--- config.mk ---
export PLATFORM = ihp-sg13g2
export DESIGN_NAME = mem_bus_arbiter
export DESIGN_NICKNAME = d
export VERILOG_FILES = /design/src/rtl/mem_bus_arbiter_pkg.sv /design/src/rtl/mem_bus_req_slot.sv /design/src/rtl/mem_bus_arbiter.sv
export SDC_FILE = /design/constraint.sdc
export NUM_CORES = 1
export LEC_CHECK = 0
export BUFFER_PORTS_ARGS = -buffer_cell sg13g2_buf_1
export CAP_MARGIN = 20
export CORE_UTILIZATION = 25
export CTS_BUF_LIST = sg13g2_buf_4 sg13g2_buf_8 sg13g2_buf_16
export DETAILED_ROUTE_END_ITERATION = 7
export PLACE_DENSITY_LB_ADDON = 0.1
export SYNTH_ARGS = -nofsm -noshare
export SYNTH_HDL_FRONTEND = slang
export SYNTH_SLANG_ARGS = --single-unit
--- constraint.sdc ---
create_clock -name clk -period 1.05 [get_ports clk]
set_input_delay 0.21 -clock clk [delete_from_list [all_inputs] [get_ports clk]]
set_output_delay 0.21 -clock clk [all_outputs]
set_load 0.02 [all_outputs]
--- src/rtl/mem_bus_arbiter_pkg.sv ---
// mem_bus_arbiter_pkg: LSU command/size encoding and arbiter FSM states
package mem_bus_arbiter_pkg;
    typedef enum logic [1:0] {LSU_IDLE = 2'd0, LSU_BYTE = 2'd1, LSU_HWORD = 2'd2, LSU_WORD = 2'd3} lsu_cmd_t;
    typedef enum logic [1:0] {IDLE = 2'd0, BUSY_I = 2'd1, BUSY_D = 2'd2} state_t;
endpackage

--- src/rtl/mem_bus_req_slot.sv ---
// mem_bus_req_slot: one requester's pending command register with capture, clear-on-grant and busy
module mem_bus_req_slot
    import mem_bus_arbiter_pkg::*;
#(
    parameter int ADDR_WIDTH = 32,
    parameter int DATA_WIDTH = 32
) (
    input  logic                  clk,
    input  logic                  nrst,
    input  logic [1:0]            cmd,
    input  logic [ADDR_WIDTH-1:0] addr,
    input  logic [DATA_WIDTH-1:0] wdata,
    input  logic                  rnw,
    input  logic                  owned,
    input  logic                  grant,
    output logic                  pending,
    output logic                  busy,
    output logic [ADDR_WIDTH-1:0] req_addr,
    output logic [1:0]            req_size,
    output logic [DATA_WIDTH-1:0] req_wdata,
    output logic                  req_rnw
);
    logic capture;
    // a command while the port is already busy is a protocol violation and is dropped
    assign capture = cmd != LSU_IDLE && !pending && !owned;
    assign busy    = cmd != LSU_IDLE || pending || owned;
    always_ff @(posedge clk or negedge nrst)
        if (!nrst) begin
            pending   <= 1'b0;
            req_addr  <= '0;
            req_size  <= '0;
            req_wdata <= '0;
            req_rnw   <= 1'b0;
        end else if (capture) begin
            pending   <= 1'b1;
            req_addr  <= addr;
            req_size  <= cmd;
            req_wdata <= wdata;
            req_rnw   <= rnw;
        end else if (grant)
            pending <= 1'b0;
endmodule

--- src/rtl/mem_bus_arbiter.sv ---
// mem_bus_arbiter: serialises I/D LSU commands onto one bus master port; MEM_BUS_ARB_RR_EN selects round-robin
module mem_bus_arbiter
    import mem_bus_arbiter_pkg::*;
#(
    parameter int ADDR_WIDTH = 32,
    parameter int DATA_WIDTH = 32
) (
    input  logic                  clk,
    input  logic                  nrst,
    input  logic [1:0]            i_cmd,
    input  logic [ADDR_WIDTH-1:0] i_addr,
    output logic                  i_busy,
    output logic [DATA_WIDTH-1:0] i_rdata,
    output logic                  i_err,
    input  logic [1:0]            d_cmd,
    input  logic [ADDR_WIDTH-1:0] d_addr,
    input  logic [DATA_WIDTH-1:0] d_wdata,
    input  logic                  d_rnw,
    output logic                  d_busy,
    output logic [DATA_WIDTH-1:0] d_rdata,
    output logic                  d_err,
    output logic                  o_bus_req,
    output logic [ADDR_WIDTH-1:0] o_bus_addr,
    output logic [1:0]            o_bus_size,
    output logic                  o_bus_rnw,
    output logic [DATA_WIDTH-1:0] o_bus_wdata,
    input  logic                  i_bus_ack,
    input  logic [DATA_WIDTH-1:0] i_bus_rdata,
    input  logic                  i_bus_err
);
    state_t                state;
    logic                  i_pend, d_pend, grant_i, grant_d, i_rnw_q, d_rnw_q;
    logic [ADDR_WIDTH-1:0] i_addr_q, d_addr_q;
    logic [DATA_WIDTH-1:0] i_wdata_q, d_wdata_q;
    logic [1:0]            i_size_q, d_size_q;
`ifdef MEM_BUS_ARB_RR_EN
    logic                  last_d;
    assign grant_d = state == IDLE && d_pend && (!i_pend || !last_d);
`else
    assign grant_d = state == IDLE && d_pend;
`endif
    assign grant_i = state == IDLE && i_pend && !grant_d;

    mem_bus_req_slot #(.ADDR_WIDTH(ADDR_WIDTH), .DATA_WIDTH(DATA_WIDTH)) u_slot_i (
        .clk(clk), .nrst(nrst), .cmd(i_cmd), .addr(i_addr), .wdata('0), .rnw(1'b1),
        .owned(state == BUSY_I), .grant(grant_i), .pending(i_pend), .busy(i_busy),
        .req_addr(i_addr_q), .req_size(i_size_q), .req_wdata(i_wdata_q), .req_rnw(i_rnw_q)
    );

    mem_bus_req_slot #(.ADDR_WIDTH(ADDR_WIDTH), .DATA_WIDTH(DATA_WIDTH)) u_slot_d (
        .clk(clk), .nrst(nrst), .cmd(d_cmd), .addr(d_addr), .wdata(d_wdata), .rnw(d_rnw),
        .owned(state == BUSY_D), .grant(grant_d), .pending(d_pend), .busy(d_busy),
        .req_addr(d_addr_q), .req_size(d_size_q), .req_wdata(d_wdata_q), .req_rnw(d_rnw_q)
    );

    always_ff @(posedge clk or negedge nrst)
        if (!nrst) begin
            state       <= IDLE;
            o_bus_req   <= 1'b0;
            o_bus_addr  <= '0;
            o_bus_size  <= '0;
            o_bus_rnw   <= 1'b0;
            o_bus_wdata <= '0;
            i_rdata     <= '0;
            d_rdata     <= '0;
            i_err       <= 1'b0;
            d_err       <= 1'b0;
`ifdef MEM_BUS_ARB_RR_EN
            last_d      <= 1'b0;
`endif
        end else begin
            i_err <= 1'b0;
            d_err <= 1'b0;
            if (grant_i || grant_d) begin
                state       <= grant_d ? BUSY_D : BUSY_I;
                o_bus_req   <= 1'b1;
                o_bus_addr  <= grant_d ? d_addr_q : i_addr_q;
                o_bus_size  <= grant_d ? d_size_q : i_size_q;
                o_bus_rnw   <= grant_d ? d_rnw_q : i_rnw_q;
                o_bus_wdata <= grant_d ? d_wdata_q : i_wdata_q;
`ifdef MEM_BUS_ARB_RR_EN
                last_d      <= grant_d;
`endif
            end else if (state != IDLE && i_bus_ack) begin
                state     <= IDLE;
                o_bus_req <= 1'b0;
                // erroring reads leave the requester's last good data in place
                if (state == BUSY_D) begin
                    d_err <= i_bus_err;
                    if (o_bus_rnw && !i_bus_err) d_rdata <= i_bus_rdata;
                end else begin
                    i_err <= i_bus_err;
                    if (o_bus_rnw && !i_bus_err) i_rdata <= i_bus_rdata;
                end
            end
        end
endmodule
Word-level counts from Yosys, hierarchy flattened

Index checks and enable logic that the tools add are counted.
Widths: inputs -> output; s select.

$add $sub $neg: 0
Multipliers: 0
Div/mod/pow operators: 0
$lt $le $gt $ge: 0
Eq/ne operators: 2
Shift operators: 0
Mux-type cells: 19
Bitwise logic cells: 2
Reduce and logical (&&, ||, !) cells: 29

Operators by type and width:

| operator           | number |
|---|---|
| $mux 32            | 2 |
| $mux 1             | 13 |
| $reduce_bool 2->1  | 6 |
| $logic_and 1x1->1  | 9 |
| $mux 2             | 4 |
| $reduce_and 4->1   | 2 |
| $logic_not 1->1    | 6 |
| $logic_or 1x1->1   | 5 |
| $eq 2x1->1 const B | 1 |
| $eq 2x2->1 const B | 1 |
| $logic_not 2->1    | 1 |
| $not 1->1          | 2 |

Register bits after elaboration: 240
Bits in latches: 0
Memory bits (writable): 0
ROM bits: 0
Input port bits: 137
Output and inout port bits: 136
Word-level logic and storage cells: 71
Memories: 0

Longest topological paths before layout

Gate-level depths: netlist of the first run.

Depth in word-level cells: 7
Mapped depth: 7
Depth with buffers taken out: 3

Modules after synthesis

Synthesis of the first run repeated with hierarchy kept, for this count alone.

Cell total of the unflattened synthesis: 924
Area, all modules: 21212.1 um^2

By module, submodules not included:

| module           | times used | cells each | area each (um^2) | seq. area each (um^2) |
|---|---|---|---|---|
| mem_bus_arbiter  | 1          | 620        | 11697.4          | 6662.5 |
| mem_bus_req_slot | 2          | 152        | 4757.4           | 3331.2 |

Worst setup path before layout of the first run

Ideal clock, no wire load.

Path type: register to register
Start: reg o_bus_rnw
End: reg d_rdata[0]
Setup time: 122 ps
Arrival: 853 ps
Data required time: 928 ps
Path slack: 75 ps
Cell stages (with the launch flop): 5
Buffers on the path: 1
Clock period less this slack: 975 ps
Path through: dfrbpq_1 -> nand3b_1 -> nor2_2 -> buf_8 -> mux2_1

Cells in the longest elaborated chain, start to end: 2

Ends and longest elaborated chain:

| item                              | RTL line              | source |
|---|---|---|
| start: declaration                | mem_bus_arbiter.sv:25 | `output logic o_bus_rnw,` |
| start signal: assignment          | mem_bus_arbiter.sv:79 | `o_bus_rnw <= grant_d ? d_rnw_q : i_rnw_q;` |
| $logic_and 1x1->1                 | mem_bus_arbiter.sv:90 | `if (o_bus_rnw && !i_bus_err) d_rdata <= i_bus_rdata;` |
| $reduce_and 4->1 (no source line) | -                     |  |
| end signal: assignment            | mem_bus_arbiter.sv:90 |  |
| end: declaration                  | mem_bus_arbiter.sv:20 | `output logic [DATA_WIDTH-1:0] d_rdata,` |

Every way passes these cells.
A chain may end at the register's enable or synchronous reset.

Worst setup path after layout of the first run

Start: reg state[0]
End: out i_busy

Cells in the longest elaborated chain, start to end: 2

Ends and longest elaborated chain:

| item                     | RTL line               | source |
|---|---|---|
| start: declaration       | mem_bus_arbiter.sv:31  | `state_t state;` |
| start signal: assignment | mem_bus_arbiter.sv:75  | `state <= grant_d ? BUSY_D : BUSY_I;` |
| $eq 2x1->1               | mem_bus_arbiter.sv:46  | `.owned(state == BUSY_I), .grant(grant_i), .pending(i_pend), .busy(i_busy),` |
| $logic_or 1x1->1         | mem_bus_req_slot.sv:26 | `assign busy = cmd != LSU_IDLE \|\| pending \|\| owned;` |
| end: declaration         | mem_bus_arbiter.sv:12  | `output logic i_busy,` |

Every way passes these cells.

==> results of run 1 <==
-- synth_stat cells --
library cell,instances,area [um2]
or2_1,37,336
buf_4,8,116
buf_2,20,181
and3_1,3,38.1
a22oi_1,1,10.8
a221oi_1,35,508
nor2_2,3,32.7
mux2_1,161,2920
inv_1,73,397
nor3_1,2,18.1
nand3b_1,1,12.7
nor2_1,40,290
or3_1,1,12.7
o21ai_1,72,653
nand2b_2,1,14.5
buf_8,16,377
nand2b_1,38,345
nor2b_1,2,18.1
buf_1,12,87.1
or4_1,1,14.5
nand3_1,35,318
nor3_2,1,16.3
dfrbpq_1,240,11800
a21o_1,3,38.1
-- layout by cell type, fill, tap and decap left out, drive strengths merged --
cell type and instances:
buf 513, dfrbpq 240, mux2 161, inv 73
o21ai 72, nor2 43, nand2b 39, or2 37
nand3 35, a221oi 35, and3 3, a21o 3
nor3 3, nor2b 2, or4 1, nand3b 1
or3 1, a22oi 1
-- through the flow --
stage,setup TNS (ns),setup WS [ns]
final,-2.31,-0.111
after global routing,-13.64,-0.203
after CTS,-5.49,-0.196
after detailed placement,-5.30,-0.292
after global placement,-2.41,-0.0865
after floorplan,0,0.0754
-- final cells by class --
cell class | instances | area share (%)
Sequential cell | 240 | 47.7
Clock buffer | 41 | 6.75
Timing Repair Buffer | 472 | 21.2
Inverter | 73 | 1.62
Multi-Input combinational cell | 437 | 22.8
-- sequential cells by signal, indices dropped and copies added, names as in the netlist --
name	flops
i_rdata	32
u_slot_i.req_addr	32
o_bus_wdata	32
u_slot_d.req_rnw	1
u_slot_d.req_wdata	32
state	2
o_bus_addr	32
u_slot_d.req_size	2
u_slot_d.req_addr	32
u_slot_d.pending	1
o_bus_size	2
o_bus_rnw	1
d_rdata	32
u_slot_i.pending	1
o_bus_req	1
d_err	1
u_slot_i.req_size	2
u_slot_i.req_rnw	1
i_err	1
-- power breakdown --
part	switching, mW	internal [mW]
sequential	1.58	18.6
clock	2.77	5.05
combinational	6.20	7.58
-- layer usage --
layer / wire (um) / part of all wire (%) / up-vias
Metal2: 22600 / 52 / 3207
Metal1: - / - / 3882
Metal5: 0 / 0 / -
Metal3: 20800 / 48 / 20
Metal4: 115 / 0.26 / 0
-- how the worst min path moves through the flow --
| stage | startpoint | endpoint | slack, ns | cells past startpoint |
|---|---|---|---|---|
| floorplan | u_slot_d.req_wdata[0]$_DFFE_PN0P_ | o_bus_wdata[0]$_DFFE_PN0P_ | 0.27 | 2 |
| global placement | u_slot_d.req_wdata[9]$_DFFE_PN0P_ | o_bus_wdata[9]$_DFFE_PN0P_ | 0.28 | 2 |
| detailed placement | u_slot_d.req_wdata[3]$_DFFE_PN0P_ | o_bus_wdata[3]$_DFFE_PN0P_ | 0.28 | 2 |
| CTS | d_addr[15] | u_slot_d.req_addr[15]$_DFFE_PN0P_ | 0.04 | 2 |
| global route | i_addr[18] | u_slot_i.req_addr[18]$_DFFE_PN0P_ | 0.04 | 2 |
| finish | d_addr[15] | u_slot_d.req_addr[15]$_DFFE_PN0P_ | 0.09 | 2 |
-- kinds of logic (layout without fill, tap and decap cells) --
logic type	after synthesis	after routing	synth area share [%]
mux	161	161	15.8
buf+inv	129	586	6.26
compound gates	111	111	6.54
flops	240	240	63.5
simple gates	165	165	7.92
-- critical path, stage by stage (launching register included) --
cell and delay, ns:
dfrbpq_2 0.18, nor2b_2 0.09, buf_2 0.08, or4_1 0.19, buf_8 0.10
-- what timing repair did --
| action | 4_1_cts | 5_1_grt |
|---|---|---|
| setup endpoints to repair | 69 | 187 |
| pin swaps | 2 | 53 |
| gates cloned | 0 | 0 |
| setup buffers | 6 | 34 |
| gates resized for setup | 25 | 75 |
==> run summary, run 1 <==
The number of nets in the synthesized netlist is 943. The total area of multi-input combinational cells is 5610 um2. In this run the static leakage power is ~3200 nW. The startpoint identified for the worst register-to-register timing path is state[0]$_DFFE_PN0P_. STA classifies the critical path startpoint as a flop. The area of the placeable core came out at about 73,000 um2. The final net count came out at roughly 1,400.

The power per cell area is 1690 nW/um2. The mapped cell area came out at around 19,000 um2. The total die area is around 94,000 um2. In this run the horizontal extent of the chip is between 300 and 400 um. The global-route wire length before repair came out at 63.8 mm. The final estimated routing congestion in global placement came out at a little over 0.5. The overflow left after global routing is 0. The initial antenna violation count is 0. Setup repair after global routing could not meet its margin everywhere. The maximum number of buffers from clock root to sink came out at 3. The count of final setup violators is 108.

The number of slew-limit violations in the final report is 0. The max-fanout violation count is 0. In this run, CTS created clock tree buffers numbering 39.

In this run the remaining antenna-violating nets after routing total 0. The cell at the root of the clock tree is buf_8. The capture instance of the worst register-to-register path is u_slot_d.req_wdata[7]$_DFFE_PN0P_. The worst hold slack across all endpoints came out at roughly 0.090 ns. The type of the setup path with the least slack is reg -> out.

The worst-case register-to-register setup slack came out at -0.04 ns. The final design instance area without fill came out at 24,700 um2. The worst setup path startpoint is state[0]$_DFFE_PN0P_. In this run, the number of DRC markers left after iteration 0 of detailed routing was roughly 250. The fraction of layout instances using a drive strength above 1 is between 10% and 20%. The count of non-filler cells in the finished layout came out at 1,263. The depth of the CTS H-tree came out at 3. The number of hold buffers added after cts came out at 0.

STA classifies the critical path endpoint as an output pin. The post-synthesis area per instance is approximately 23 um2. The number of buffers added on ports came out at roughly 270.

The placed standard-cell area came out at around 22,000 um2. The overall global routing resource usage came out at 6.00%. The per-cell routed wire length is ~34 um. The smallest setup slack after layout is -0.111 ns. The number of global-route vias before repair is between 8,000 and 9,000.

VDD sags by at most around 19 mV. The global-route layer with the greatest usage is Metal2. The total clock sinks came out at 240. In this run, synthesis produced a sequential element count of between 200 and 250.

The required time at the worst-slack endpoint came out at roughly 0.84 ns. Global routing consumed, on the Metal2 layer, between 10% and 20% of the routing resources. The footprint of the flip-flops and latches came out at roughly 12,000 um2.

The most critical setup path has its endpoint at i_busy. The number of detailed-route iterations in the first pass is 4. The total number of placement rows came out at just over 70. The final hold violation count came out at 0. For this configuration, the core starts out at a cell density of ~25%.

The reported max-cap violation count is 0. The data arrival at the endpoint of the critical path is around 0.95 ns. The Metal3 track utilization from global routing is 10.3%. The clock-pin slew reported for the worst setup and hold paths after clock tree synthesis came out at 0.03 ns.

The growth of design area from synthesis to finish is 33.2%. In the synthesized netlist, the number of instances is 806. The via count normalized by instance count came out at about 5.6. TritonCTS built the clock tree. The detailed placer's ending HPWL came out at roughly 34 mm. The type of the tightest min-delay check is in -> reg. The total of fill cells in the finished design came out at between 4,000 and 5,000. The final standard cell utilization of the core came out at between 30 and 40%. The number of cells after detailed placement is about 1,200. The final reports fail on setup timing. The highest net fanout along the worst path came out at 3. Detailed routing inserted a total of slightly above 7,000 vias. The worst reg2reg path depth is 8.

The DRC violation count after routing came out at 0. The Metal4 global-route usage is 0%. The die is ~310 um tall. The flow ran to the end, but the final reports show violations.

The total chip power is between 40 and 50 mW. The sum of routed wire length over all layers came out at approximately 43 mm. Dividing the final minimum period by the clock period gives 111%.

The transition time at the pin with the least slew margin came out at about 0.26 ns. The maximum clock skew at final layout came out at roughly 0.008 ns. Entering global routing, the biggest net connects 9 pins. The count of different cell masters after synthesis came out at 24. The smallest clock period supported by the final layout is computed as 1.16 ns. For the worst-skew pair, the clock arrives at the later sink with an insertion delay of around 0.31 ns. The highest clock rate came out at 861 MHz. The share of the yosys chip area belonging to registers came out at 63.5%. The number of top-level pins is about 270. The number of warnings issued by yosys came out at 1. The count of inserted tapcells is 0.

The relative slew slack is 89.7%. The count of inserted antenna diode cells came out at 0.
(Power assumes the default switching activity.)
==> run 2, diff against run 1 <==
ABC_CLOCK_PERIOD_IN_PS = 1050   (was default)
CORE_ASPECT_RATIO = 0.5   (was default)
==> run 2 against run 1 <==
Against the previous run: the flow still finishes with violations (setup timing); maximum frequency is 0.56% higher; worst hold slack better by 0.046 ns; combinational power is 5% higher; total power is 3.5% higher; sequential cell count stayed put; clock power is 9.1% higher; first-iteration DRC count is 2.4% lower; die area is 1.2% higher; design area is 2.3% higher; critical path type unchanged; highest routed layer unchanged.
==> run summary, run 2 (same netlist as run 1, synthesis figures left out) <==
The region available for standard cell placement spans about 73,000 um2. The initial antenna violation count is 0. 273 I/O pins were placed. The count of non-filler cells in the finished layout came out at between 1,000 and 1,500. The total die area is 95,500 um2. Entering global routing, the biggest net connects 9 pins. For this run, the top clock speed supported by timing is around 870 MHz.

Measured on the finished design, the core utilization comes to approximately a third. The signal on the critical path passes through nor2b_2 -> buf_2 -> or4_1 -> buf_8. The footprint of the flip-flops and latches is 11,800 um2. The number of detailed-route iterations in the first pass is 4. The final clock period utilization by the worst path is 110%. The flow ran to the end, but the final reports show violations. IR analysis of the VDD net gives a maximum drop of 14.8 mV. The count of inserted tapcells came out at 0. The number of nets still failing antenna checks after routing came out at 0.

The depth of the CTS H-tree came out at 3. The DRC violation count after routing came out at 0. The repair_antennas step left the layout with diodes totalling 0. The checks that failed: setup timing.

Among cell families on the critical path, the largest total delay comes from simple AND/OR/NAND/NOR gates. The count of final setup violators is 95. The sum of routed wire length over all layers is between 40 and 50 mm. The total number of placement rows came out at 50. The first global-routing pass estimated between 60 and 70 mm of wire. The type of the setup path with the least slack is reg -> out. The number of buffers added on ports came out at 272. The detailed placer's ending HPWL is about 35 mm.

The clock arrives with 0.00462 ns of skew. The die width is between 400 and 500 um. The worst path in the final design needs a cycle of approximately 1.2 ns, including I/O delays and setup.

The worst-path cell with the longest stage delay is or4_1. The worst setup path is launched from a flop. The growth of design area from synthesis to finish came out at 36.2%. STA classifies the critical path endpoint as an output pin. For this design the static power due to leakage is 3190 nW. For this run, the post-layout net count is 1,392. The via count normalized by instance count came out at ~5.8. CTS placed an instance of buf_16 at the clock tree root. The vias after detailed routing came out at ~7,200.

Setup slack on the critical path of the routed design comes to -0.105 ns. The final estimated routing congestion in global placement is roughly 0.46. The worst-case register-to-register setup slack came out at -0.07 ns. The number of slew-limit violations in the final report came out at 0.

The overall global routing resource usage is just over 6%. Power spread over the standard cell area amounts to 1710 nW/um2. The clock-pin slew reported for the worst setup and hold paths after clock tree synthesis is 0.03 ns.

The total of fill cells in the finished design came out at between 4,000 and 5,000. The reported max-cap violation count is 0. The total clock sinks came out at 240. Dividing the detail-routed wire length by the instance count gives around 36 um.

The highest net fanout along the worst path is 3. The post-placement worst setup slack came out at -0.281 ns. The data arrival at the endpoint of the critical path is approximately 0.94 ns. The chip height is 227 um. In the layout the commonest cells are buf_1, dfrbpq_1, mux2_1. The number of cells after detailed placement came out at between 1,000 and 1,500.

The number of DRC markers after the initial detailed-route iteration came out at 241. The total CTS buffers is 39. The combined buffer and inverter count along the critical path came out at 2.

The starting density of the core came out at about a quarter. The clock insertion delay at the later pin of the skew report came out at between 0.2 and 0.3 ns. TritonCTS built the clock tree. The transition time at the pin with the least slew margin is 0.242 ns. Counting along the longest clock path gives a buffer depth of 3. The total area of multi-input combinational cells is between 5000 and 6000 um2. The relative slew slack is roughly nine tenths. The library cell used most frequently in the layout, excluding fill and tap cells, is buf_1. The worst hold path belongs to the class in -> reg. The final hold violation count is 0. Setup repair after global routing could not meet its margin everywhere. The fraction of layout instances using a drive strength above 1 came out at between 10% and 20%. The worst hold slack across all endpoints came out at 0.136 ns. The number of global-route vias before repair came out at between 8,000 and 9,000. The required time at the worst-slack endpoint is between 0.8 and 0.9 ns. In this design, the stage delay of the slowest critical-path cell is 0.21 ns. The overflow left after global routing is 0. The max-fanout violation count is 0.
==> run 2: changes by cell type in the layout (fill, tap and decap cells not counted), moves of 2 or more <==
cell / previous run / this run
buf_2: 44 / 32
buf_8: 60 / 42
buf_16: 52 / 77
buf_1: 341 / 343
buf_4: 16 / 11
==> run 2: stage by stage <==
stage          total power, mW  TNS (ns)  instance area (um2)
2_1_floorplan             27.5         0                18500
3_5_place_dp              32.8    -14.17                22100
3_3_place_gp              32.7     -7.25                22100
5_1_grt                   45.4    -12.15                25200
6_report                  43.2     -2.73                25200
4_1_cts                   42.8     -4.96                24600
==> run 2: worst paths after layout <==
| check | startpoint | end | cells past startpoint |
|---|---|---|---|
| hold / removal | i_addr[13] | u_slot_i.req_addr[13]$_DFFE_PN0P_ | 2 |
| setup reg to reg | state[0]$_DFFE_PN0P_ | u_slot_d.req_wdata[22]$_DFFE_PN0P_ | 9 |
| setup / recovery | state[0]$_DFFE_PN0P_ | i_busy | 4 |
| hold reg to reg | u_slot_d.req_wdata[22]$_DFFE_PN0P_ | o_bus_wdata[22]$_DFFE_PN0P_ | 2 |
| max in group asynchronous | nrst | u_slot_i.req_addr[31]$_DFFE_PN0P_ | 6 |
| min in group asynchronous | nrst | o_bus_addr[12]$_DFFE_PN0P_ | 2 |
==> run 2: cell type report <==
cell class	count	area share [%]
Clock buffer	41	7.38
Inverter	73	1.58
Multi-Input combinational cell	437	22.3
Sequential cell	240	46.7
Timing Repair Buffer	464	22.1
==> run 2: per-layer routing <==
layer | GRT usage, % | up-vias | wire length [um]
Metal2 | 16.1 | 3327 | 26900
Metal1 | - | 3865 | -
Metal5 | 0 | - | 0
Metal4 | 0.0491 | 0 | 329
Metal3 | 8.85 | 42 | 17600
==> run 2: what timing repair did <==
action,CTS,global route
pin swaps,33,12
setup buffers,13,10
resized for setup,61,37
hold buffers,0,0
endpoints found under the setup margin,120,173
endpoints found under the hold margin,0,0
==> run 2: worst register-to-register path, stage by stage, from the launching register on <==
cell	delay, ns
dfrbpq_2	0.20
buf_8	0.08
buf_16	0.06
nor2b_2	0.03
nor3_2	0.11
buf_2	0.13
buf_16	0.09
buf_16	0.08
buf_16	0.07
mux2_1	0.15
==> run 2: power breakdown <==
part,internal [mW],switching [mW]
Combinational,8.10,6.37
Clock,5.68,2.84
Sequential,18.6,1.62
Total,32.4,10.8
==> run 3, diff against run 2 <==
BUFFER_PORTS_ARGS = -buffer_cell sg13g2_buf_2   (was -buffer_cell sg13g2_buf_1)
==> run 3 against run 2 <==
Against the previous run: the flow still finishes with violations (setup timing); count of clock-buffer cells in the layout stayed put; worst hold slack worse by 0.0018 ns; clock skew is 0.0027 ns higher; clock power is 0.7% higher; total power is 1.5% lower; die area stayed put; largest cell class unchanged; via count is 0.61% lower.
==> run summary, run 3 (same netlist as run 1, synthesis figures left out) <==
The global-route wire length before repair came out at between 60 and 70 mm. The total negative slack is -5.54 ns. The count of inserted tapcells came out at 0. The longest clock path from root to sink contains 3 buffers. Combinational logic is responsible for between 30 and 40% of the overall power. The post-route minimum period came out at between 1 and 1.5 ns. The endpoint identified for the worst register-to-register timing path is u_slot_d.req_addr[22]$_DFFE_PN0P_. The final net count is 1,378.

The number of hold buffers added after cts is 0. The area growth from synthesis to layout is 34.7%. In this run the static leakage power is 3180 nW. Measured in cells, the most critical reg-to-reg path has a length of 8. The total CTS buffers came out at 39.

The sum of routed wire length over all layers is 45.1 mm. The tree is rooted in a buf_16. The maximum clock skew at final layout is ~0.0073 ns. The top cell types in the final layout, fill and taps aside, are buf_2, dfrbpq_1, mux2_1.

The worst hold path terminates at u_slot_d.req_addr[8]$_DFFE_PN0P_. The tightest min-delay check is of the in -> reg type. The total die area is approximately 95,000 um2.

The final reports fail on setup timing. The number of DRC markers after the initial detailed-route iteration came out at around 280. Setup repair after global routing could not meet its margin everywhere. The final hold violation count is 0. The highest net fanout along the worst path came out at 6. The initial antenna violation count is 0. The reported max-cap violation count is 0. The worst hold slack across all endpoints is between 0.1 and 0.15 ns. VDD sags by at most 16.0 mV. Clock latency on the worst-skew pair, taken at its later pin, is approximately 0.27 ns. The number of detailed-route iterations in the first pass is 5.

The fraction of layout instances using a drive strength above 1 is between 30 and 40%. The power dissipated by switching net loads came out at around 11 mW. TritonCTS built the clock tree.

Setup violations remaining at the end of the flow were counted as about 140. The worst hold path stage count is 2. The smallest setup slack after layout came out at -0.108 ns.

The internal power of the cells is ~32 mW. The clock group share of total power is between 20% and 30%. The per-cell routed wire length came out at approximately 36 um. Across all layers, the routed design uses 7,190 vias. The worst setup path is captured at an output pin. The library cell used most frequently in the layout, excluding fill and tap cells, is buf_2.

After routing the design area is ~25,000 um2. The initial utilization of the core area, before any placement, comes to 25.5%. The final clock period utilization by the worst path came out at 110%. The number of nets still failing antenna checks after routing is 0. The power per cell area is approximately 1700 nW/um2. The total clock sinks came out at 240. The final estimated routing congestion in global placement came out at approximately 0.47. The flow ran to the end, but the final reports show violations.

The startpoint identified for the worst hold timing path is d_addr[8]. The via count normalized by instance count came out at about 5.8. The total number of placement rows is 50. The relative slew slack came out at between 90% and 100%.

The number of global-route vias before repair was around 8,100. The max-fanout violation count was 0. The chip height came out at about 230 um. For the worst setup path, the data arrival time is ~0.95 ns.

Pin placement for this block handled approximately 270 I/O pins. The required time at the worst-slack endpoint came out at 0.84 ns. The overflow left after global routing came out at 0.

The depth of the CTS H-tree came out at 3. The worst setup path is launched from a flop. The count of inserted antenna diode cells is 0.

The placed standard-cell area came out at around 22,000 um2. The number of buffers added on ports is around 270. The worst setup path is of the reg -> out kind. The total of fill cells in the finished design came out at ~4,600.

The fraction of power spent switching nets is between 20 and 30%. The worst register-to-register path has a setup slack of -0.08 ns. After clock tree synthesis, the clock-pin slew on the worst setup and hold paths is 0.02 ns. The overall global routing resource usage came out at between 6 and 7%. The region available for standard cell placement spans a little over 70,000 um2. The register share of total power came out at about 48%. The highest clock rate is 864 MHz. The detailed placer's ending HPWL came out at roughly 35 mm.

The worst register-to-register path begins at state[1]$_DFFE_PN0P_. The DRC violation count after routing is 0. The die width is between 400 and 500 um.

The transition time at the pin with the least slew margin came out at ~0.24 ns. The number of slew-limit violations in the final report came to 0. The maximum number of pins on one net before global-route repair is 9.
-- run 3: cell types whose count changed in the layout (fill, tap and decap cells not counted) --
cell / change
buf_1: -278
buf_2: +277
buf_16: -20
buf_8: +5
buf_4: +2
dfrbpq_1: +1
dfrbpq_2: -1
nor2_1: +1
nor2_2: -1
-- run 3: power groups by stage --
stage                     sequential [mW]  clock (mW)  combinational, mW
final                                20.2        8.59               13.7
after global routing                 20.7        9.14               14.9
after CTS                            20.3        8.77               13.2
after detailed placement             20.4           0               12.6
after global placement               20.4           0               12.6
after floorplan                      21.0           0               6.46
-- run 3: final cells by class --
cell class	count	area, um2	area share (%)
inverter	73	399	1.60
multi-input combinational	437	5620	22.5
sequential	240	11800	47.2
timing repair buffer	450	5300	21.2
clock buffer	41	1860	7.46
-- run 3: worst max-delay path: stages (launching register included) --
cell and delay [ns]:
dfrbpq_2 0.20, nor2b_2 0.09, buf_2 0.07, or4_1 0.21, buf_8 0.11
-- run 3: per-stage QoR --
stage | total power, mW | instances | setup slack [ns] | utilization (%)
2_1_floorplan | 27.5 | 806 | 0.0754 | -
3_3_place_gp | 32.9 | 1174 | -0.0755 | 30.7
3_5_place_dp | 33.0 | 1175 | -0.0950 | 30.7
4_1_cts | 42.3 | 1231 | -0.196 | 33.7
5_1_grt | 44.7 | 1241 | -0.197 | 34.3
6_report | 42.5 | 1241 | -0.108 | 34.3
-- run 3: worst max-delay path by stage --
stage | startpoint | end | slack (ns) | depth (start not counted)
after floorplan | o_bus_rnw$_DFFE_PN0P_ | d_rdata[0]$_DFFE_PN0P_ | 0.08 | 4
after global placement | state[1]$_DFFE_PN0P_ | u_slot_i.req_addr[28]$_DFFE_PN0P_ | -0.08 | 6
after global routing | state[1]$_DFFE_PN0P_ | i_busy | -0.20 | 5
after CTS | state[1]$_DFFE_PN0P_ | i_busy | -0.20 | 5
final | state[0]$_DFFE_PN0P_ | i_busy | -0.11 | 4
after detailed placement | d_cmd[1] | u_slot_d.req_wdata[19]$_DFFE_PN0P_ | -0.09 | 6
-- run 3: routing by layer --
metal   global-route usage, %  up-vias  wire length (um)  share of wire [%]
Metal5                      0        -                 0                  0
Metal4                      0        0               294               0.65
Metal3                   8.81       43             17000                 38
Metal2                   16.5     3315             27800                 62
Metal1                      -     3832                 -                  -
-- run 3: repair_timing --
| item | 4_1_cts | 5_1_grt |
|---|---|---|
| pin swaps | 3 | 6 |
| setup buffers | 17 | 12 |
| gates resized for setup | 36 | 35 |
| setup endpoints to repair | 101 | 196 |
